[config.mk]
export PLATFORM = asap7
export DESIGN_NAME = spi_reg_reader
export DESIGN_NICKNAME = d
export VERILOG_FILES = /design/src/rtl/spi_reader_pkg.sv /design/src/rtl/spi_sclk_gen.sv /design/src/rtl/spi_reg_reader.sv
export SDC_FILE = /design/constraint.sdc
export NUM_CORES = 1
export LEC_CHECK = 0
export BUFFER_PORTS_ARGS = -buffer_cell BUFx3_ASAP7_75t_R
export CORE_AREA = 0.5 0.5 14.9 10.8
export CORNER = TC
export DETAILED_ROUTE_END_ITERATION = 8
export DIE_AREA = 0 0 15.4 11.3
export PLACE_DENSITY = 0.74
export SETUP_SLACK_MARGIN = 2.0
export SLEW_MARGIN = 10
export SYNTH_ARGS = -nofsm -noshare
export SYNTH_HDL_FRONTEND = slang
export SYNTH_SLANG_ARGS = --single-unit
[constraint.sdc]
# times in ps, capacitances in fF
create_clock -name i_clk -period 800 [get_ports i_clk]
set_input_delay 40 -clock i_clk [delete_from_list [all_inputs] [get_ports i_clk]]
set_output_delay 40 -clock i_clk [all_outputs]
set_load 2 [all_outputs]
[src/rtl/spi_reader_pkg.sv]
// Shared types and frame geometry for the SPI register reader.
package spi_reader_pkg;

  typedef enum logic [2:0] {
    IDLE,
    SETUP,
    SHIFT,
    HOLD,
    GAP
  } state_t;

  localparam int SPI_ADDR_W     = 8;
  localparam int SPI_DATA_W     = 32;
  localparam int SPI_FRAME_BITS = 40;
  localparam int SPI_BIT_CNT_W  = 6;

endpackage

[src/rtl/spi_sclk_gen.sv]
// SCLK divider: CLK_DIV clk cycles per half-period, held low and cleared while disabled.
module spi_sclk_gen #(
  parameter int CLK_DIV = 25
) (
  input  logic i_clk,
  input  logic i_reset,
  input  logic i_en,
  output logic o_sclk,
  output logic o_rise_stb,
  output logic o_fall_stb
);

  localparam int DIV_W = (CLK_DIV > 1) ? $clog2(CLK_DIV) : 1;

  logic [DIV_W-1:0] r_cnt;
  logic             r_sclk;
  logic             w_term;

  // Strobes flag the clk edge on which r_sclk is about to toggle.
  assign w_term     = i_en && (r_cnt == DIV_W'(CLK_DIV - 1));
  assign o_rise_stb = w_term & ~r_sclk;
  assign o_fall_stb = w_term & r_sclk;
  assign o_sclk     = r_sclk;

  always_ff @(posedge i_clk or posedge i_reset) begin
    if (i_reset) begin
      r_cnt  <= '0;
      r_sclk <= 1'b0;
    end else if (!i_en) begin
      r_cnt  <= '0;
      r_sclk <= 1'b0;
    end else if (w_term) begin
      r_cnt  <= '0;
      r_sclk <= ~r_sclk;
    end else begin
      r_cnt <= r_cnt + DIV_W'(1);
    end
  end

endmodule

[src/rtl/spi_reg_reader.sv]
// SPI mode-0 master: sends an 8-bit register address, then clocks in a 32-bit word.
module spi_reg_reader
  import spi_reader_pkg::*;
#(
  parameter int CLK_DIV  = 25,
  parameter int CS_SETUP = 4,
  parameter int CS_HOLD  = 4
) (
  input  logic                  i_clk,
  input  logic                  i_reset,
  input  logic                  i_start,
  input  logic [SPI_ADDR_W-1:0] i_addr,
  output logic                  o_busy,
  output logic                  o_done,
  output logic [SPI_DATA_W-1:0] o_rdata,
  output logic                  o_spi_clk,
  output logic                  o_spi_cs,
  output logic                  o_spi_mosi,
  input  logic                  i_spi_miso
);

  localparam int WAIT_MAX = (CS_SETUP > CS_HOLD) ? CS_SETUP : CS_HOLD;
  localparam int WAIT_W   = (WAIT_MAX > 1) ? $clog2(WAIT_MAX) : 1;
  localparam logic [SPI_BIT_CNT_W-1:0] LAST_BIT  = SPI_BIT_CNT_W'(SPI_FRAME_BITS - 1);
  localparam logic [SPI_BIT_CNT_W-1:0] DATA_BIT0 = SPI_BIT_CNT_W'(SPI_ADDR_W);

  state_t                   r_state, w_state_nxt;
  logic [WAIT_W-1:0]        r_wait, w_wait_nxt;
  logic [SPI_BIT_CNT_W-1:0] r_bit, w_bit_nxt;
  logic [SPI_ADDR_W-1:0]    r_addr, w_addr_nxt;
  logic [SPI_DATA_W-1:0]    r_shift, w_shift_nxt;
  logic [SPI_DATA_W-1:0]    r_rdata, w_rdata_nxt;
  logic                     r_cs, w_cs_nxt;
  logic                     r_mosi, w_mosi_nxt;
  logic                     r_busy, w_busy_nxt;
  logic                     r_done, w_done_nxt;
  logic                     r_sync1, r_sync2;
  logic                     w_sclk_en;
  logic                     w_fall;
  logic                     w_unused_rise;

  assign w_sclk_en = (r_state == SHIFT);

  spi_sclk_gen #(
    .CLK_DIV (CLK_DIV)
  ) u_sclk_gen (
    .i_clk      (i_clk),
    .i_reset    (i_reset),
    .i_en       (w_sclk_en),
    .o_sclk     (o_spi_clk),
    .o_rise_stb (w_unused_rise),
    .o_fall_stb (w_fall)
  );

  // MISO is asynchronous; the two-stage delay is absorbed by capturing on the SCLK fall.
  always_ff @(posedge i_clk or posedge i_reset) begin
    if (i_reset) begin
      r_sync1 <= 1'b0;
      r_sync2 <= 1'b0;
    end else begin
      r_sync1 <= i_spi_miso;
      r_sync2 <= r_sync1;
    end
  end

  always_ff @(posedge i_clk or posedge i_reset) begin
    if (i_reset) begin
      r_state <= IDLE;
      r_wait  <= '0;
      r_bit   <= '0;
      r_addr  <= '0;
      r_shift <= '0;
      r_rdata <= '0;
      r_cs    <= 1'b1;
      r_mosi  <= 1'b0;
      r_busy  <= 1'b0;
      r_done  <= 1'b0;
    end else begin
      r_state <= w_state_nxt;
      r_wait  <= w_wait_nxt;
      r_bit   <= w_bit_nxt;
      r_addr  <= w_addr_nxt;
      r_shift <= w_shift_nxt;
      r_rdata <= w_rdata_nxt;
      r_cs    <= w_cs_nxt;
      r_mosi  <= w_mosi_nxt;
      r_busy  <= w_busy_nxt;
      r_done  <= w_done_nxt;
    end
  end

  always_comb begin
    w_state_nxt = r_state;
    w_wait_nxt  = r_wait;
    w_bit_nxt   = r_bit;
    w_addr_nxt  = r_addr;
    w_shift_nxt = r_shift;
    w_rdata_nxt = r_rdata;
    w_done_nxt  = 1'b0;
    case (r_state)
      IDLE: begin
        w_wait_nxt = '0;
        w_bit_nxt  = '0;
        if (i_start) begin
          w_addr_nxt  = i_addr;
          w_state_nxt = SETUP;
        end
      end
      SETUP: begin
        if (r_wait == WAIT_W'(CS_SETUP - 1)) begin
          w_wait_nxt  = '0;
          w_state_nxt = SHIFT;
        end else begin
          w_wait_nxt = r_wait + WAIT_W'(1);
        end
      end
      SHIFT: begin
        // Address shifts out MSB-first and leaves zeros behind for the data phase.
        if (w_fall) begin
          w_addr_nxt = {r_addr[SPI_ADDR_W-2:0], 1'b0};
          if (r_bit >= DATA_BIT0) begin
            w_shift_nxt = {r_shift[SPI_DATA_W-2:0], r_sync2};
          end
          if (r_bit == LAST_BIT) begin
            w_state_nxt = HOLD;
          end else begin
            w_bit_nxt = r_bit + SPI_BIT_CNT_W'(1);
          end
        end
      end
      HOLD: begin
        if (r_wait == WAIT_W'(CS_HOLD - 1)) begin
          w_wait_nxt  = '0;
          w_state_nxt = GAP;
          w_rdata_nxt = r_shift;
          w_done_nxt  = 1'b1;
        end else begin
          w_wait_nxt = r_wait + WAIT_W'(1);
        end
      end
      GAP: begin
        if (r_wait == WAIT_W'(CS_HOLD - 1)) begin
          w_wait_nxt  = '0;
          w_state_nxt = IDLE;
        end else begin
          w_wait_nxt = r_wait + WAIT_W'(1);
        end
      end
      default: w_state_nxt = IDLE;
    endcase
    w_cs_nxt   = !((w_state_nxt == SETUP) || (w_state_nxt == SHIFT) || (w_state_nxt == HOLD));
    w_busy_nxt = (w_state_nxt != IDLE);
    w_mosi_nxt = ((w_state_nxt == SETUP) || (w_state_nxt == SHIFT)) ? w_addr_nxt[SPI_ADDR_W-1] : 1'b0;
  end

  assign o_busy     = r_busy;
  assign o_done     = r_done;
  assign o_rdata    = r_rdata;
  assign o_spi_cs   = r_cs;
  assign o_spi_mosi = r_mosi;

endmodule

==> results of run 1 <==
cell families after synthesis:
group	after synthesis
XOR/XNOR	5
flip-flops	95
AND/OR/NAND/NOR	126
other	1
buffers and inverters	75
AO/OA/AOI/OAI	102
stage by stage:
step	cells	setup WS [ps]	cell area [um^2]
floorplan	498	397.6	68.23
global placement	606	367.9	73.03
detailed placement	606	363.6	73.03
CTS	626	358.4	75.41
global route	626	339.5	75.41
finish	626	358.0	75.41
cell type report:
cell class | instances | area [um^2] | area share, %
tie cells | 95 | 4.155 | 5.510
inverters | 56 | 2.581 | 3.422
clock buffers | 10 | 1.123 | 1.489
repair buffers | 56 | 4.826 | 6.400
flip-flops and latches | 95 | 36.01 | 47.76
clock inverters | 5 | 0.8894 | 1.179
multi-input cells | 233 | 23.61 | 31.30
well taps | 76 | 2.216 | 2.939
critical path: stages (launching register included):
cell and delay (ps):
DFFASRHQNx1 96, INVx1 49, AND4x1 135, BUFx3 88, OA21x2 39
power groups by stage:
stage | clock network (mW) | logic [mW] | registers (mW)
floorplan | 0 | 0.00545 | 0.0838
global placement | 0 | 0.00751 | 0.0837
detailed placement | 0 | 0.00755 | 0.0837
CTS | 0.0800 | 0.00787 | 0.0808
global route | 0.0842 | 0.00865 | 0.0807
finish | 0.0785 | 0.00797 | 0.0808
path summary, 6_finish.rpt:
kind	end	slack (ps)	cells after the start
setup / recovery	o_rdata[23]	358	4
setup reg to reg	o_rdata[23]	358	4
hold / removal	r_sync1	6	3
hold reg to reg	r_sync2	46	1
max in group asynchronous	o_spi_cs	622	4
min in group asynchronous	u_sclk_gen.r_cnt[3]	10	3
state kept, by name (all words and copies together), names as in the netlist:
| signal | count |
|---|---|
| o_busy | 1 |
| o_done | 1 |
| o_rdata | 32 |
| o_spi_cs | 1 |
| o_spi_mosi | 1 |
| r_addr | 8 |
| r_bit | 6 |
| r_shift | 32 |
| r_state | 3 |
| r_sync1 | 1 |
| r_sync2 | 1 |
| r_wait | 2 |
| u_sclk_gen.o_sclk | 1 |
| u_sclk_gen.r_cnt | 5 |
routing by layer:
layer | vias up | GRT usage, % | part of all wire [%]
M1 | 1483 | - | -
M2 | 2176 | 16.23 | 38
M3 | 196 | 15.35 | 51
M4 | 34 | 2.975 | 8.6
M5 | 0 | 1.565 | 1.8
M6 | 0 | 0 | 0
M7 | - | 0 | 0
placed cells by master (no fill, tap or decap), drive strengths merged:
| cell | instances |
|---|---|
| AND3 | 9 |
| CKINVDC | 2 |
| AO32 | 2 |
| XNOR2 | 3 |
| NAND3 | 1 |
| AO21 | 7 |
| OR5 | 2 |
| OR4 | 2 |
| OAI21 | 5 |
| OA211 | 12 |
| BUF | 66 |
| AND4 | 2 |
| AND2 | 41 |
| XOR2 | 2 |
| NOR2 | 5 |
| TIEHI | 95 |
| AND5 | 1 |
| OR2 | 5 |
| AOI21 | 39 |
| OR3 | 9 |
| AOI211 | 1 |
| DFFASRHQN | 95 |
| AOI22 | 1 |
| OA21 | 35 |
| INV | 59 |
| NAND2 | 49 |
==> impl_metrics.json, run 1 <==
{
  "cts.clk_slew.worst_paths_ps": 27,
  "wl_m2_um": 374,
  "core_area_um2": 146.8,
  "nFillCells": 750,
  "max_freq_mhz": 2263,
  "drive_gt1_share_pct": 31.64,
  "die_x_um": 15.40,
  "internal_power_mw": 0.1115,
  "synthSimpleGateAreaFrac_pct": 17.99,
  "netSwitchingFraction_pct": 33.31,
  "post_synth_instance_area_um2": 64.12,
  "wire_per_inst_um": 1.569,
  "finalHoldViolCount": 0,
  "status": "finished, final reports clean",
  "cts_sinks": 95,
  "finalNetCount": 558,
  "syn_to_final_growth_pct": 17.60,
  "irDropWorstVdd_mv": 0.9590,
  "cp_data_required_time_ps": 849,
  "worst_hold_slack_ps": 5.519,
  "place_hpwl_um": 691.5,
  "vias": 3889,
  "drcViolationCount": 0,
  "syn_inst": 404,
  "io_buffers": 48,
  "die_h_um": 11.30,
  "ioPinCount": 49,
  "setup_violations": 0,
  "numCtsBuffers": 9,
  "cts-hold-fix-buffers": 5,
  "synth_comb_area_leader": "simple AND/OR/NAND/NOR gates",
  "globalRouteTotalUtil_pct": 7.372,
  "drt.antenna.violating_nets": 0,
  "p_leak_nw": 63.62,
  "final_util_pct": 51.36,
  "die_area_um2": 174.0,
  "max-clock-path-buffers": 2,
  "synth_xor_area_share_pct": 1.251,
  "m3_wirelength_um": 505,
  "synth.avg_cell_area_um2": 0.1587,
  "synth_top_cell_by_area": "DFFASRHQNx1",
  "post_cts_resize_count": 0,
  "synth.ff_latch_count": 95,
  "max_slew.worst_pin.slew_ps": 243.3,
  "synth_compound_area_share_pct": 17.58,
  "synth_area_leaders": "DFFASRHQNx1, AOI21x1, NAND2x1",
  "p_sw_mw": 0.05570,
  "grt_pass1_wl_mm": 1.674,
  "htree_levels": 3,
  "p_clk_share_pct": 46.9,
  "grt_start_max_net_pins": 52,
  "ys_seq_area_share_pct": 56.16,
  "pwr-share-seq_pct": 48.3,
  "p_total_mw": 0.1672,
  "grt_pass1_vias": 3699,
  "cts_root_buf": "BUFx4",
  "antennaDiodeCount": 0,
  "synthArstFlopShare_pct": 100.0,
  "fin_crit_ps": 442.0,
  "worstReg2RegStart": "r_state[1]",
  "synth_cell_types": 32,
  "start_kind": "flop",
  "finalCritPeriodShare_pct": 55.24,
  "synth_top_area_share_pct": 56.16,
  "cts_setup_buffers": 0,
  "initial_core_util_pct": 43.67,
  "grt_setup_unrepaired": "false",
  "end_kind": "flop",
  "hp-class": "input port to flop",
  "crit_arrival_ps": 491,
  "setup_tns_ps": 0,
  "totalWireLength_um": 982,
  "ys_warn_count": 1,
  "first_pass_iters": 4,
  "p_per_area_nw_per_um2": 2218,
  "slew_headroom_pct": 23.96,
  "crit_type": "flop to flop",
  "path_max_fanout": 38,
  "cts_tree": "built",
  "pwr-share-comb_pct": 4.8,
  "worstHoldStart": "i_spi_miso",
  "final_max_slew_viol_count": 0,
  "synth_fa_ha_area_share_pct": 0,
  "synthTopCellsByCount": "DFFASRHQNx1, INVx1, NAND2x1, AND2x2, AOI21x1",
  "synth_ff_type": "DFFASRHQNx1",
  "dr_wl_m4_um": 84,
  "startpoint": "r_state[1]",
  "cap_viol_max_count": 0,
  "gp_congestion": 0.5566,
  "yosysMostFrequentCell": "DFFASRHQNx1",
  "clk_latency_ps": 66,
  "grt_overflow": 0,
  "vias_per_cell": 6.212,
  "fin_skew_ps": 5.059,
  "row_count": 38,
  "drt-initial-drc-count": 138
}
Power figures use the tool's default switching activity.
==> inputs of run 2 (changes only) <==
- clock period: 800 -> 440 ps (I/O delays scaled with it)
==> impl_metrics.json, run 2 (same netlist as run 1, synthesis figures left out) <==
{
  "critical-path-max-stage-delay_ps": 98,
  "place_ws_ps": 105.9,
  "crit_family": "buffers and inverters",
  "dr_wl_m4_um": 80,
  "ioPinCount": 49,
  "vias_per_cell": 6.308,
  "setup_violations": 0,
  "rr_endpoint": "r_shift[29]",
  "top_layer": "M5",
  "drt-initial-drc-count": 76,
  "finalNetCount": 570,
  "path_depth": 5,
  "slew_headroom_pct": 31.13,
  "io_buffers": 48,
  "post_cts_resize_count": 0,
  "antennaDiodeCount": 0,
  "first_pass_iters": 3,
  "finalCritPeriodShare_pct": 77.76,
  "crit_type": "flop to flop",
  "cts_sinks": 95,
  "p_per_area_nw_per_um2": 4202,
  "cp_slowest_cell": "DFFASRHQNx1",
  "core_area_um2": 146.8,
  "drcViolationCount": 0,
  "finalHoldViolCount": 0,
  "fin_skew_ps": 5.397,
  "final_max_slew_viol_count": 0,
  "startpoint": "r_state[1]",
  "globalRouteTotalUtil_pct": 7.498,
  "numCtsBuffers": 9,
  "wl_m2_um": 397,
  "max_freq_mhz": 2923,
  "start_kind": "flop",
  "cp_data_required_time_ps": 488,
  "cts_root_buf": "BUFx4",
  "setup_tns_ps": 0,
  "grt_overflow": 0,
  "crit_arrival_ps": 390,
  "drive_gt1_share_pct": 33.21,
  "instances_no_fill": 639,
  "die_x_um": 15.40,
  "cts.clk_slew.worst_paths_ps": 32,
  "htree_levels": 3,
  "wire_per_inst_um": 1.548,
  "vias": 4031,
  "dp.cells": 607,
  "end_kind": "flop",
  "syn_to_final_growth_pct": 19.55,
  "clk_latency_ps": 67,
  "layout_common_cells": "DFFASRHQNx1, TIEHIx1, INVx1, BUFx3, NAND2x1",
  "max-clock-path-buffers": 2,
  "fin_crit_ps": 342.2,
  "gp_congestion": 0.5466,
  "worstReg2RegStart": "r_state[1]",
  "cts-hold-fix-buffers": 16,
  "initial_core_util_pct": 43.67,
  "ff2ff_setup_slack_ps": 98,
  "path_cells": "INVx1 -> NAND2x1 -> OR3x1 -> BUFx6f -> AOI21x1",
  "p_total_mw": 0.3221,
  "p_leak_nw": 65.23,
  "drt.antenna.violating_nets": 0,
  "die_h_um": 11.30,
  "worstRegToRegCells": 5,
  "irDropWorstVdd_mv": 1.894,
  "cap_viol_max_count": 0,
  "status": "finished, final reports clean",
  "layout_setup_ws_ps": 97.84,
  "totalWireLength_um": 989,
  "hp-class": "input port to async pin",
  "m3_wirelength_um": 493,
  "grt_pass1_vias": 3745,
  "grt_pass1_wl_mm": 1.706,
  "die_area_um2": 174.0,
  "grt_start_max_net_pins": 66,
  "cts_tree": "built",
  "grt_setup_unrepaired": "false",
  "cts_setup_buffers": 0,
  "max_slew.worst_pin.slew_ps": 220.4,
  "crit_end": "r_shift[29]",
  "path_max_fanout": 22,
  "place_hpwl_um": 681.3,
  "row_count": 38,
  "critPathBufInv": 2
}
## run 2: cell types whose count changed in the layout (fill, tap and decap cells not counted), sizes merged
cell / change
BUF: +13
## run 2: layout make-up
type                       count  area (um^2)
inverter                      56        2.581
clock buffer                  11        1.327
clock inverter                 5       0.9914
tap                           76        2.216
timing repair buffer          68        5.774
sequential                    95        36.01
tie                           95        4.155
fill                         723        70.16
multi-input combinational    233        23.61
## run 2: metal layers
metal	up-vias	GRT usage, %
M7	-	0
M6	0	0
M5	0	1.565
M4	30	3.019
M3	186	14.83
M2	2307	17.46
M1	1508	-
## run 2: per-stage QoR
stage / utilization [%] / cell area [um^2] / hold WS [ps]
finish: 52.21 / 76.66 / 2.050
global route: 52.21 / 76.66 / 5.356
CTS: 52.21 / 76.66 / 6.797
detailed placement: 49.84 / 73.18 / 26.11
global placement: 49.84 / 73.18 / 26.09
floorplan: - / 68.23 / 11.62
## run 2: power breakdown
| part | internal [mW] | switching [mW] |
|---|---|---|
| logic | 0.00382 | 0.0122 |
| clock network | 0.0643 | 0.0949 |
| registers | 0.147 | 0.0000686 |
| total | 0.215 | 0.107 |
## run 2: worst min-delay path, cell delays in order
cell	delay (ps)
BUFx2	15
BUFx3	17
INVx3	58
## run 2: worst min path at each step
stage / depth (start not counted) / to / start / slack, ps
floorplan: 0 / r_sync1 / i_spi_miso / 12
global placement: 1 / r_sync1 / i_spi_miso / 26
detailed placement: 1 / r_sync1 / i_spi_miso / 26
CTS: 5 / r_addr[1] / i_addr[1] / 7
global route: 5 / r_addr[3] / i_addr[3] / 5
finish: 3 / o_spi_mosi / i_reset / 2
==> inputs of run 3 (changes only) <==
- PLACE_DENSITY: 0.74 -> 0.76
- clock period: 440 -> 290 ps (I/O delays scaled with it)
==> impl_metrics.json, run 3 (same netlist as run 1, synthesis figures left out) <==
{
  "numCtsBuffers": 9,
  "busiest_layer": "M2",
  "vias_per_cell": 6.095,
  "wire_per_inst_um": 1.507,
  "finalCritPeriodShare_pct": 96.48,
  "io_buffers": 48,
  "first_pass_iters": 3,
  "antennaDiodeCount": 0,
  "drive_gt1_share_pct": 35.06,
  "place_hpwl_um": 711.1,
  "crit_arrival_ps": 326,
  "finalNetCount": 586,
  "gr-usage-m4_pct": 2.639,
  "fin_crit_ps": 279.8,
  "irDropWorstVdd_mv": 2.053,
  "htree_levels": 3,
  "row_count": 38,
  "end_kind": "flop",
  "fin_skew_ps": 4.350,
  "post_cts_resize_count": 0,
  "cts_sinks": 95,
  "multi_input_area_um2": 23.61,
  "max-clock-path-buffers": 2,
  "clk_latency_ps": 65,
  "drt-initial-drc-count": 124,
  "grt_start_max_net_pins": 47,
  "drt.antenna.violating_nets": 0,
  "die_h_um": 11.30,
  "cts.clk_slew.worst_paths_ps": 28,
  "max_freq_mhz": 3574,
  "path_max_fanout": 16,
  "seq_area_um2": 36.01,
  "setup_tns_ps": 0,
  "gp_congestion": 0.5520,
  "drcViolationCount": 0,
  "cp_data_required_time_ps": 336,
  "m3_usage_pct": 14.59,
  "cap_viol_max_count": 0,
  "crit_type": "flop to flop",
  "setup_violations": 0,
  "globalRouteTotalUtil_pct": 7.320,
  "initial_core_util_pct": 43.67,
  "die_area_um2": 174.0,
  "syn_to_final_growth_pct": 21.74,
  "hp-class": "input port to async pin",
  "die_x_um": 15.40,
  "grt_overflow": 0,
  "use_m2_pct": 17.04,
  "grt_pass1_vias": 3673,
  "worst_hold_slack_ps": 3.302,
  "totalWireLength_um": 987,
  "cts_tree": "built",
  "vias": 3992,
  "core_area_um2": 146.8,
  "max_slew.worst_pin.slew_ps": 151.3,
  "finalHoldViolCount": 0,
  "nFillCells": 718,
  "slew_headroom_pct": 52.72,
  "final_max_slew_viol_count": 0,
  "p_leak_nw": 69.54,
  "p_per_area_nw_per_um2": 6161,
  "start_kind": "flop",
  "status": "finished, final reports clean",
  "cts_root_buf": "BUFx4",
  "grt_pass1_wl_mm": 1.676,
  "ff2ff_setup_slack_ps": 10,
  "grt_setup_unrepaired": "false",
  "layout_common_cells": "DFFASRHQNx1, TIEHIx1, BUFx3, INVx1, NAND2x1",
  "ioPinCount": 49
}
==> run 3: cell types whose count changed in the layout (fill, tap and decap cells not counted), sizes merged <==
cell     change
BUF         +18
CKINVDC      -2
==> run 3: routing by layer <==
| layer | routed length (um) | vias up | share of wire [%] |
|---|---|---|---|
| M1 | - | 1540 | - |
| M2 | 404 | 2240 | 41 |
| M3 | 490 | 179 | 50 |
| M4 | 75 | 33 | 7.6 |
| M5 | 17 | 0 | 1.7 |
| M6 | 0 | 0 | 0 |
| M7 | 0 | - | 0 |
==> run 3: path summary, 6_finish.rpt <==
path / depth (start not counted) / from / end
worst min-delay path: 4 / i_reset / r_bit[4]
worst max-delay path: 6 / u_sclk_gen.r_cnt[4] / r_shift[0]
max in group asynchronous: 5 / i_reset / r_bit[1]
worst min register to register: 1 / r_sync1 / r_sync2
min in group i_clk: 5 / i_addr[2] / r_addr[2]
worst max register to register: 6 / u_sclk_gen.r_cnt[4] / r_shift[0]
==> run 3: final cells by class <==
class	instances	area share (%)
repair buffers	84	9.806
tie cells	95	5.323
flip-flops and latches	95	46.13
multi-input cells	233	30.24
clock buffers	13	1.980
clock inverters	3	0.3736
well taps	76	2.839
inverters	56	3.306
==> run 3: repair_timing <==
action,CTS,global route
setup buffers,0,2
setup endpoints to repair,0,6
hold buffers,18,1
hold endpoints to repair,55,1
==> run 3: critical path, stage by stage (launching register included) <==
cell and delay [ps]:
DFFASRHQNx1 75, NOR2x1 25, AND5x2 42, OA211x2 44, BUFx3 30, AND2x2 28, AOI21x1 12
==> run 3: power breakdown <==
| group | total (mW) | internal (mW) | switching, mW |
|---|---|---|---|
| Combinational | 0.0261 | 0.00697 | 0.0190 |
| Clock | 0.232 | 0.103 | 0.129 |
| Sequential | 0.223 | 0.223 | 0.000101 |
| Total | 0.481 | 0.333 | 0.148 |
==> run 3: through the flow <==
step | setup WS (ps) | std cells | power [mW] | util [%] | area [um^2]
after global routing | 3.092 | 655 | 0.4987 | 53.17 | 78.06
after global placement | 11.32 | 618 | 0.2521 | 50.81 | 74.61
after detailed placement | 7.721 | 618 | 0.2523 | 50.81 | 74.61
final | 10.20 | 655 | 0.4809 | 53.17 | 78.06
after CTS | 5.118 | 652 | 0.4843 | 52.96 | 77.76
after floorplan | 24.22 | 498 | 0.2459 | - | 68.25
